==> src/rtl/ex_div_ctrl.sv <==
// ex_div_ctrl: multi-cycle integer divide/remainder unit for the EX stage.
// One restoring-division step per cycle on unsigned magnitudes, with the
// sign fixed up on the way into DONE. Divide-by-zero and signed overflow
// skip the iteration and go straight to DONE.
module ex_div_ctrl #(
  parameter int DATA_WIDTH = 32
) (
  input  logic                  clk,
  input  logic                  rst_n,
  input  logic                  start_i,
  input  logic [2:0]            funct3_i,
  input  logic [DATA_WIDTH-1:0] operand1_i,
  input  logic [DATA_WIDTH-1:0] operand2_i,
  input  logic                  flush_i,
  output logic                  stall_o,
  output logic                  busy_o,
  output logic                  valid_o,
  output logic [DATA_WIDTH-1:0] result_o
);

  localparam int CW = $clog2(DATA_WIDTH + 1);
  localparam logic [CW-1:0] LAST_CNT = CW'(DATA_WIDTH - 1);
  localparam logic [DATA_WIDTH-1:0] ALL_ONES = {DATA_WIDTH{1'b1}};
  localparam logic [DATA_WIDTH-1:0] ZERO = {DATA_WIDTH{1'b0}};
  localparam logic [DATA_WIDTH-1:0] MIN_NEG = {1'b1, {(DATA_WIDTH-1){1'b0}}};

  typedef enum logic [1:0] {
    IDLE = 2'd0,
    CALC = 2'd1,
    DONE = 2'd2
  } state_e;

  state_e                state_q, state_d;
  logic [CW-1:0]         count_q, count_d;
  logic [DATA_WIDTH-1:0] rem_q, rem_d;
  logic [DATA_WIDTH-1:0] quo_q, quo_d;
  logic [DATA_WIDTH-1:0] dvsr_q, dvsr_d;
  logic                  is_rem_q, is_rem_d;
  logic                  neg_quo_q, neg_quo_d;
  logic                  neg_rem_q, neg_rem_d;
  logic [DATA_WIDTH-1:0] result_q, result_d;
  logic                  valid_q, valid_d;
  logic                  busy_q, busy_d;

  // Operand decode, special-case detection and one division step.
  logic                  op_is_div_s;
  logic                  op_is_signed_s;
  logic [DATA_WIDTH-1:0] a_mag_s;
  logic [DATA_WIDTH-1:0] b_mag_s;
  logic                  div_zero_s;
  logic                  overflow_s;
  logic                  special_s;
  logic [DATA_WIDTH-1:0] special_res_s;
  logic [DATA_WIDTH:0]   r_shift_s;
  logic [DATA_WIDTH:0]   diff_s;
  logic [DATA_WIDTH-1:0] step_rem_s;
  logic [DATA_WIDTH-1:0] step_quo_s;
  logic [DATA_WIDTH-1:0] final_res_s;

  // State and datapath registers; reset abandons any operation in flight.
  always_ff @(posedge clk or negedge rst_n) begin
    if (!rst_n) begin
      state_q   <= IDLE;
      count_q   <= {CW{1'b0}};
      rem_q     <= ZERO;
      quo_q     <= ZERO;
      dvsr_q    <= ZERO;
      is_rem_q  <= 1'b0;
      neg_quo_q <= 1'b0;
      neg_rem_q <= 1'b0;
      result_q  <= ZERO;
      valid_q   <= 1'b0;
      busy_q    <= 1'b0;
    end else begin
      state_q   <= state_d;
      count_q   <= count_d;
      rem_q     <= rem_d;
      quo_q     <= quo_d;
      dvsr_q    <= dvsr_d;
      is_rem_q  <= is_rem_d;
      neg_quo_q <= neg_quo_d;
      neg_rem_q <= neg_rem_d;
      result_q  <= result_d;
      valid_q   <= valid_d;
      busy_q    <= busy_d;
    end
  end

  // Decode the op, form magnitudes, and evaluate one restoring step.
  always_comb begin
    op_is_div_s    = (funct3_i == 3'b100) || (funct3_i == 3'b101);
    op_is_signed_s = (funct3_i == 3'b100) || (funct3_i == 3'b110);
    a_mag_s = (op_is_signed_s && operand1_i[DATA_WIDTH-1]) ? -operand1_i : operand1_i;
    b_mag_s = (op_is_signed_s && operand2_i[DATA_WIDTH-1]) ? -operand2_i : operand2_i;
    div_zero_s = (operand2_i == ZERO);
    overflow_s = op_is_signed_s && (operand1_i == MIN_NEG) && (operand2_i == ALL_ONES);
    special_s  = div_zero_s || overflow_s;
    if (div_zero_s) begin
      special_res_s = op_is_div_s ? ALL_ONES : operand1_i;
    end else begin
      special_res_s = op_is_div_s ? operand1_i : ZERO;
    end

    // Shift the next dividend bit into the partial remainder and try to subtract.
    r_shift_s = {rem_q, quo_q[DATA_WIDTH-1]};
    diff_s    = r_shift_s - {1'b0, dvsr_q};
    if (!diff_s[DATA_WIDTH]) begin
      step_rem_s = diff_s[DATA_WIDTH-1:0];
      step_quo_s = {quo_q[DATA_WIDTH-2:0], 1'b1};
    end else begin
      step_rem_s = r_shift_s[DATA_WIDTH-1:0];
      step_quo_s = {quo_q[DATA_WIDTH-2:0], 1'b0};
    end

    if (is_rem_q) begin
      final_res_s = neg_rem_q ? -step_rem_s : step_rem_s;
    end else begin
      final_res_s = neg_quo_q ? -step_quo_s : step_quo_s;
    end
  end

  // Next-state logic plus datapath register updates.
  always_comb begin
    state_d   = state_q;
    count_d   = count_q;
    rem_d     = rem_q;
    quo_d     = quo_q;
    dvsr_d    = dvsr_q;
    is_rem_d  = is_rem_q;
    neg_quo_d = neg_quo_q;
    neg_rem_d = neg_rem_q;
    result_d  = result_q;
    case (state_q)
      IDLE: begin
        if (flush_i) begin
          state_d = IDLE;
        end else if (start_i) begin
          rem_d     = ZERO;
          quo_d     = a_mag_s;
          dvsr_d    = b_mag_s;
          count_d   = {CW{1'b0}};
          is_rem_d  = !op_is_div_s;
          neg_quo_d = op_is_signed_s && (operand1_i[DATA_WIDTH-1] ^ operand2_i[DATA_WIDTH-1]);
          neg_rem_d = op_is_signed_s && operand1_i[DATA_WIDTH-1];
          if (special_s) begin
            state_d  = DONE;
            result_d = special_res_s;
          end else begin
            state_d  = CALC;
          end
        end else begin
          state_d = IDLE;
        end
      end
      CALC: begin
        if (flush_i) begin
          state_d = IDLE;
          count_d = {CW{1'b0}};
        end else begin
          rem_d   = step_rem_s;
          quo_d   = step_quo_s;
          count_d = count_q + {{(CW-1){1'b0}}, 1'b1};
          if (count_q == LAST_CNT) begin
            state_d  = DONE;
            result_d = final_res_s;
          end else begin
            state_d  = CALC;
          end
        end
      end
      DONE: begin
        state_d = IDLE;
      end
      default: begin
        state_d = IDLE;
        count_d = {CW{1'b0}};
      end
    endcase
    valid_d = (state_d == DONE);
    busy_d  = (state_d != IDLE);
  end

  // Outputs: stall is combinational so the pipeline freezes in the accept cycle.
  always_comb begin
    stall_o  = ((state_q == IDLE) && start_i && !flush_i) || (state_q == CALC);
    busy_o   = busy_q;
    valid_o  = valid_q;
    result_o = result_q;
  end

endmodule

==> config.mk <==
export PLATFORM = asap7
export DESIGN_NAME = ex_div_ctrl
export DESIGN_NICKNAME = d
export VERILOG_FILES = /design/src/rtl/ex_div_ctrl.sv
export SDC_FILE = /design/constraint.sdc
export NUM_CORES = 1
export LEC_CHECK = 0
export ABC_AREA = 1
export BUFFER_PORTS_ARGS = -buffer_cell BUFx2_ASAP7_75t_R
export CAP_MARGIN = 10
export CORE_MARGIN = 2
export CORE_UTILIZATION = 30
export CORNER = BC
export CTS_BUF_LIST = BUFx2_ASAP7_75t_R
export DETAILED_ROUTE_END_ITERATION = 8
export PLACE_DENSITY = 0.56
export SYNTH_ARGS = -nofsm -noshare
export SYNTH_HDL_FRONTEND = slang
export SYNTH_SLANG_ARGS = --single-unit
export TNS_END_PERCENT = 5
==> constraint.sdc <==
# times in ps, capacitances in fF
create_clock -name clk -period 457 [get_ports clk]
set_input_delay 22.85 -clock clk [delete_from_list [all_inputs] [get_ports clk]]
set_output_delay 22.85 -clock clk [all_outputs]
set_load 5 [all_outputs]
==> flow_summary.toml, run 1 <==
[outcome]
status = "completed"

[critical_path]
ff2ff_path_depth = 19
critPathLaunch = "rem_q[15]"
r2r-start = "rem_q[15]"
worstPathRequired_ps = 513
crit_type = "reg -> reg"
worst_setup_path_end_kind = "flip-flop"
start_kind = "flip-flop"
cp_max_fo = 21
cp.arrival_ps = 503
r2r_slack_ps = 10
r2r_end = "result_o[15]"

[job]
max_cap_violations = 0

[timing]
hold_viol = 0
hold_ws_ps = 6.57
fin_crit_ps = 447
finalCritPeriodShare_pct = 97.8
worst_slack_ps = 10.1
clock_skew_ps = 9.30
finalSetupViolations = 0
max_freq_mhz = 2240
worst_slew_pin_slew_ps = 223
slew_headroom_pct = 30.2
rsz0062_at_grt = "no"
drv_slew = 0
fin_tns_setup_ps = 0

[finish]
drive_gt1_share_pct = 27.1
nNetsFinal = 2599
finish.utilization_pct = 34.7
instances_no_fill = 2801
areaGrowthSynthToFinish_pct = 14.1
stdcell_area_um2 = 281
diodes = 0

[routing]
drtIter0Drc = 390
wl_per_cell_um = 2.55
dr.pass1.iters = 4
drc_errors = 0
dr_total_vias = 20109
totalWireLength_um = 7150
postRouteAntennaNets = 0
vias_per_cell = 7.18

[global_route]
overflow = 0
grt_max_degree = 74
grt_usage_pct = 7.91
grt_pass1_vias = 17928
grt_pass1_wl_um = 10500

[clocking]
clockRootBuffer = "BUFx2"
cts_max_path_buffers = 2
cts_tree = "done"
htree_levels = 4
path_clk_slew_ps = 30
cts_buffers = 17
cts_sinks = 140
clkLatencyLatePin_ps = 75

[pwr]
power_mw = 1.80
powerDensity_nw_per_um2 = 6410
ir_worst_vdd_v = 0.00196
p_leak_nw = 169

[min_path]
worst_hold_path.num_cells = 5
min_from = "funct3_i[1]"
holdPathEnd = "result_o[5]"
hold_path.class = "in -> reg"

[synth]
avgSynthCellArea_um2 = 0.116
synthArstFlopShare_pct = 100
syn_area_um2 = 246
syn_inst = 2130
synth_top_cell_by_area = "DFFASRHQNx1"
synth_ff_type = "DFFASRHQNx1"
synth_top_area_share_pct = 21.5
yosysUniqueCellTypes = 41
synth_warnings = 1
ys_top_cells_by_count = "318 x NAND2x1, 267 x NOR2x1, 263 x INVx1"
netlist_top_cells_area = "DFFASRHQNx1 22%, NAND2x1 11%, OAI21x1 10%"
synth_seq_area_share_pct = 21.5
ys_seq_elements = 140
synth.most_common_cell = "NAND2x1"

[die]
row_count = 105
start_util_pct = 30.4
core_um2 = 810
die_h_um = 32.7
die-area_um2 = 1070
pin_count = 106
die_w_um = 32.7

[placed_design]
gp_congestion = 0.610
dp_hpwl_um = 5620
place_area_um2 = 264
io_buffers = 105
dp_cells = 2574
post-place-ws_ps = 16.0
## layout make-up
class | instances | area (um2)
clock inverter | 12 | 0.933
inverter | 266 | 11.7
clock buffer | 18 | 1.31
fill | 4150 | 529
multi-input combinational | 1609 | 172
sequential | 140 | 53.1
tie | 140 | 6.12
tap | 263 | 7.67
timing repair buffer | 353 | 27.9
## repair_timing
action,4_1_cts,5_1_grt
setup buffers,0,18
hold buffers,152,25
resized for setup,0,9
setup endpoints to repair,0,24
endpoints found under the hold margin,131,25
## cell families after synthesis
family / Yosys count / synth area share, %
xor+xnor: 147 / 9.58
compound gates: 646 / 29.0
flops: 140 / 21.5
simple gates: 783 / 29.6
buf+inv: 380 / 8.51
other cells: 1 / 0.0177
fa+ha+maj: 33 / 1.79
## critical path, stage by stage, from the launching register on
cell and delay [ps]:
DFFASRHQNx1 62, XOR2x2 37, NOR2x1 18, NAND2x1 21
NOR2x1 16, NAND2x1 18, INVx1 11, OAI21x1 16
NAND3x2 16, BUFx6f 23, AOI21x1 15, NOR2x1 19
NAND2x2 17, NOR2x2 19, NAND2x2 21, OAI21x1 18
BUFx3 24, AOI21x1 11, AOI21x1 14, OAI21x1 12
## cells in the final DEF, fill, tap and decap left out, types with 10 or more instances in the layout
| cell type | synthesis | layout |
|---|---|---|
| NAND3x1 | 24 | 24 |
| DFFASRHQNx1 | 140 | 140 |
| OR2x2 | 13 | 13 |
| AND2x2 | 52 | 52 |
| NAND2x2 | 10 | 12 |
| MAJx2 | 32 | 32 |
| AND3x1 | 47 | 47 |
| AO22x1 | 29 | 29 |
| AOI21x1 | 201 | 201 |
| AO21x1 | 152 | 152 |
| NOR2x2 | 15 | 15 |
| AND4x1 | 14 | 14 |
| TIEHIx1 | 1 | 140 |
| XOR2x2 | 108 | 108 |
| OA21x2 | 26 | 26 |
| NOR2x1 | 267 | 267 |
| INVx1 | 263 | 261 |
| NAND2x1 | 318 | 316 |
| OAI21x1 | 216 | 216 |
| XNOR2x2 | 37 | 37 |
| BUFx6f | 9 | 10 |
| BUFx3 | 9 | 57 |
| BUFx2 | 92 | 299 |
## worst max path at each step
stage	cells past startpoint	slack [ps]	end
after global placement	19	16	result_o[22]
after global routing	24	0.4	result_o[30]
after floorplan	23	47	result_o[14]
after CTS	20	7	result_o[14]
final	19	10	result_o[15]
after detailed placement	19	16	result_o[22]
## power breakdown
group          switching, mW  internal, mW
registers             0.0995         0.399
clock network          0.194        0.0687
logic                  0.590         0.451
## flip-flops by register name, indices dropped and copies added (netlist names)
register / flops
result_o: 32
state_q: 2
busy_o: 1
is_rem_q: 1
dvsr_q: 32
rem_q: 32
neg_rem_q: 1
neg_quo_q: 1
quo_q: 32
count_q: 6
## metal layers
layer / global-route usage (%) / up-vias / wire (um)
M7: 0 / - / 0
M4: 1.85 / 119 / 544
M2: 17.4 / 11463 / 2690
M6: 0 / 2 / 0
M1: - / 7552 / -
M3: 17.0 / 970 / 3710
M5: 1.84 / 3 / 202
Note: power is estimated with default switching activity, not from simulation.
==> run 2, diff against run 1 <==
--- a/config.mk
+++ b/config.mk
@@ -15,4 +15,5 @@
 export DETAILED_ROUTE_END_ITERATION = 8
 export PLACE_DENSITY = 0.56
+export SKIP_LAST_GASP = 1
 export SYNTH_ARGS = -nofsm -noshare
 export SYNTH_HDL_FRONTEND = slang
==> constraint.sdc (replaced) <==
# times in ps, capacitances in fF
create_clock -name clk -period 457 [get_ports clk]
set_input_delay 45.7 -clock clk [delete_from_list [all_inputs] [get_ports clk]]
set_output_delay 45.7 -clock clk [all_outputs]
set_load 5 [all_outputs]
==> flow_summary.toml, run 2 (synthesized netlist as in run 1, its figures left out) <==
[timing]
finalCritPeriodShare_pct = 96.3
fin_tns_setup_ps = 0
drv_slew = 0
slew_headroom_pct = 41.8
finalSetupViolations = 0
rsz0062_at_grt = "no"
fin_crit_ps = 440
worst_slack_ps = 16.7
max_freq_mhz = 2270
hold_viol = 0
worst_slew_pin_slew_ps = 186
clock_skew_ps = 7.01

[critical_path]
cp.arrival_ps = 499
start_kind = "flip-flop"
r2r_end = "result_o[28]"
ff2ff_path_depth = 19
worst_setup_path_end_kind = "flip-flop"
r2r-start = "rem_q[6]"
r2r_slack_ps = 17
crit_type = "reg -> reg"
worstPathRequired_ps = 515
cp_max_fo = 19

[finish]
regArea_um2 = 53.1
final_cell_mix = "317 x NAND2x1, 267 x NOR2x1, 262 x INVx1"
drive_gt1_share_pct = 23.0
nNetsFinal = 2466
areaGrowthSynthToFinish_pct = 9.92
finish.utilization_pct = 33.5
stdcell_area_um2 = 271
multi_input_comb_area_um2 = 172
n_fill_cell = 4112
diodes = 0
mostFrequentLayoutCell = "NAND2x1"

[clocking]
cts_tree = "done"
cts_sinks = 140
clkLatencyLatePin_ps = 73
cts_buffers = 17
htree_levels = 4
cts_max_path_buffers = 2
path_clk_slew_ps = 29
clockRootBuffer = "BUFx2"

[placed_design]
dp_hpwl_um = 5640
gp_congestion = 0.617
place_area_um2 = 264
io_buffers = 105
post-place-ws_ps = 19.9

[global_route]
grt_pass1_wl_um = 10400
grt_pass1_vias = 17520
overflow = 0
grt_max_degree = 65
grt_usage_pct = 7.83

[min_path]
worst_hold_path.num_cells = 5
hold_path.class = "in -> reg"
min_from = "operand1_i[29]"
holdPathEnd = "quo_q[29]"

[pwr]
ir_worst_vdd_v = 0.00186
powerDensity_nw_per_um2 = 6540
power_mw = 1.77
p_leak_nw = 161

[routing]
wl_per_cell_um = 2.63
drtIter0Drc = 307
postRouteAntennaNets = 0
drc_errors = 0
dr.pass1.iters = 4
totalWireLength_um = 7010
dr_total_vias = 19425
vias_per_cell = 7.28

[job]
max_cap_violations = 0

[die]
pin_count = 106
die-area_um2 = 1070
start_util_pct = 30.4
die_w_um = 32.7
core_um2 = 810
row_count = 105
die_h_um = 32.7

[outcome]
status = "completed"
run 2: cell count changes in the layout (fill, tap and decap cells not counted), sizes merged:
cell	before	now
INV	278	279
BUF	371	238
run 2: timing repair:
action                     in CTS  in global routing
resized for setup               0                  1
setup buffers                   0                  9
hold endpoints to repair       73                 11
hold buffers                   39                 11
setup endpoints to repair       0                  7
run 2: power by group:
| part | total (mW) | switching, mW | internal (mW) |
|---|---|---|---|
| Combinational | 1.01 | 0.585 | 0.429 |
| Sequential | 0.496 | 0.0971 | 0.399 |
| Clock | 0.261 | 0.193 | 0.0680 |
run 2: critical path, stage by stage (launching register included):
cell and delay [ps]:
DFFASRHQNx1 60, INVx1 27, NAND2x1 20, AOI21x1 17, AOI21x1 19, OAI21x1 16
AOI21x1 19, OAI21x1 19, NAND2x2 30, NAND2x1 18, BUFx6f 23, OAI21x1 28
NOR2x1 20, NAND2x1 13, NOR2x1 18, NAND2x1 15, OAI21x1 11, AOI21x1 14
AOI21x1 12, OAI21x1 10
run 2: metal layers:
metal | routed length, um | track usage [%]
M5 | 181 | 1.78
M2 | 2630 | 17.0
M3 | 3690 | 17.1
M4 | 511 | 1.71
M7 | 0 | 0
M6 | 0 | 0
run 2: final cells by class:
type | instances | share of cell area (%)
clock buffer | 18 | 0.484
clock inverter | 13 | 0.350
inverter | 266 | 4.32
multi-input combinational | 1609 | 63.6
sequential | 140 | 19.6
tap | 263 | 2.83
tie | 140 | 2.26
timing repair buffer | 220 | 6.51
run 2: worst max-delay path by stage:
stage | startpoint | to | slack, ps
global placement | rem_q[16] | result_o[14] | 20
finish | rem_q[6] | result_o[28] | 17
detailed placement | rem_q[16] | result_o[14] | 20
CTS | rem_q[16] | result_o[14] | 14
global route | rem_q[16] | result_o[9] | 5
floorplan | quo_q[31] | result_o[14] | 47
run 2: metrics by stage:
stage / hold slack [ps] / std cells
2_1_floorplan: 28.8 / 2269
3_3_place_gp: 40.0 / 2579
3_5_place_dp: 39.8 / 2579
4_1_cts: 0.228 / 2649
5_1_grt: 0.0463 / 2669
6_report: 10.5 / 2669
==> run 3, diff against run 2 <==
- CORE_UTILIZATION: 30 -> 55
- PLACE_DENSITY: 0.56 -> 0.84
==> flow_summary.toml, run 3 (synthesized netlist as in run 1, its figures left out) <==
[die]
die-area_um2 = 633
core_um2 = 439
row_count = 77
die_h_um = 25.2
die_w_um = 25.2
start_util_pct = 56.1
pin_count = 106

[critical_path]
worst_setup_path_end_kind = "flip-flop"
ff2ff_path_depth = 19
cp_max_fo = 31
crit_type = "reg -> reg"
worstPathRequired_ps = 511
start_kind = "flip-flop"
cp.arrival_ps = 503

[clocking]
cts_sinks = 140
cts_tree = "done"
cts_max_path_buffers = 2
path_clk_slew_ps = 30
htree_levels = 4
clockRootBuffer = "BUFx2"
clkLatencyLatePin_ps = 68
cts_buffers = 17

[pwr]
p_leak_nw = 156
powerDensity_nw_per_um2 = 6620
ir_worst_vdd_v = 0.00269

[routing]
totalWireLength_um = 6060
drtIter0Drc = 382
vias_per_cell = 7.79
dr.pass1.iters = 5
drc_errors = 0
dr_total_vias = 19398
postRouteAntennaNets = 0
wl_per_cell_um = 2.44

[outcome]
status = "completed"

[timing]
hold_ws_ps = 6.74
slew_headroom_pct = 45.4
finalCritPeriodShare_pct = 98.4
rsz0062_at_grt = "yes"
hold_viol = 0
worst_slew_pin_slew_ps = 175
max_freq_mhz = 2220
drv_slew = 0
clock_skew_ps = 6.94
finalSetupViolations = 0
fin_crit_ps = 450

[finish]
diodes = 0
drive_gt1_share_pct = 20.7
nNetsFinal = 2395
mostFrequentLayoutCell = "NAND2x1"
n_fill_cell = 2222
final_cell_mix = "317 x NAND2x1, 267 x NOR2x1, 262 x INVx1"
areaGrowthSynthToFinish_pct = 6.37
instances_no_fill = 2490

[global_route]
grt_pass1_vias = 17435
grt_pass1_wl_um = 9290
grt_max_degree = 65
overflow = 0
grt_usage_pct = 11.3

[placed_design]
io_buffers = 105
gp_congestion = 0.663
dp_cells = 2453
dp_hpwl_um = 4900

[min_path]
hold_path.class = "in -> reg"
worst_hold_path.num_cells = 4

[job]
max_cap_violations = 0
==> run 3: cell types whose count changed in the layout (fill, tap and decap cells not counted) <==
cell	previous run	this run
BUFx2	172	127
BUFx6f	11	10
INVx3	3	5
INVx2	10	9
INVx4	1	4
INVx5	3	0
BUFx3	55	30
==> run 3: layout make-up <==
cell class / count / area [um2] / share of cell area [%]
tie cells: 140 / 6.12 / 2.34
repair buffers: 149 / 12.0 / 4.59
flip-flops and latches: 140 / 53.1 / 20.2
clock buffers: 18 / 1.31 / 0.501
clock inverters: 14 / 0.991 / 0.378
multi-input cells: 1609 / 172 / 65.8
inverters: 266 / 11.7 / 4.47
well taps: 154 / 4.49 / 1.71
==> run 3: metrics by stage <==
step           cell area [um2]  utilization (%)  power (mW)  worst slack (ps)  TNS [ps]
2_1_floorplan              253                -        1.35              47.5         0
3_3_place_gp               259             59.1        1.46              27.1         0
3_5_place_dp               259             59.1        1.47              22.4         0
4_1_cts                    262             59.7        1.72              17.1         0
5_1_grt                    262             59.7        1.79             -3.31     -3.31
6_report                   262             59.7        1.73              7.49         0
==> run 3: what timing repair did <==
item,CTS,global route
setup buffers,0,0
endpoints found under the hold margin,39,1
hold buffers,4,1
gates resized for setup,0,1
setup endpoints to repair,0,3
==> run 3: where the power goes <==
group	leakage [nW]	switching (mW)	internal, mW
Combinational	140	0.563	0.409
Sequential	15.1	0.107	0.399
Clock	1.44	0.188	0.0680
Total	156	0.859	0.876
==> run 3: worst paths after layout <==
kind	from	end	slack [ps]
max in group asynchronous	rst_n	quo_q[1]	334
max reg2reg	rem_q[15]	result_o[19]	7
max	rem_q[15]	result_o[19]	7
min reg2reg	quo_q[30]	quo_q[30]	41
min in group asynchronous	rst_n	dvsr_q[22]	13
min	operand1_i[24]	quo_q[24]	7
==> run 3: metal layers <==
| layer | track usage (%) | up-vias | part of all wire, % | wire [um] |
|---|---|---|---|---|
| M1 | - | 7147 | - | - |
| M2 | 24.6 | 10515 | 32 | 1940 |
| M3 | 24.2 | 1575 | 51 | 3120 |
| M4 | 2.91 | 159 | 13 | 817 |
| M5 | 2.78 | 2 | 3.0 | 184 |
| M6 | 0 | 0 | 0 | 0 |
| M7 | 0 | - | 0 | 0 |
==> run 3: critical path: stages, from the launching register on <==
cell and delay, ps:
DFFASRHQNx1 61, INVx1 28, NAND2x1 15, AOI21x1 20, AOI21x1 17, OAI21x1 14, AOI21x1 25, INVx1 16
OAI21x1 13, BUFx6f 25, AOI21x1 17, NOR2x1 20, NAND2x2 17, NOR2x2 21, NAND2x2 20, OAI21x1 21
NAND2x1 22, OR2x2 18, AOI21x1 7, OAI21x1 10
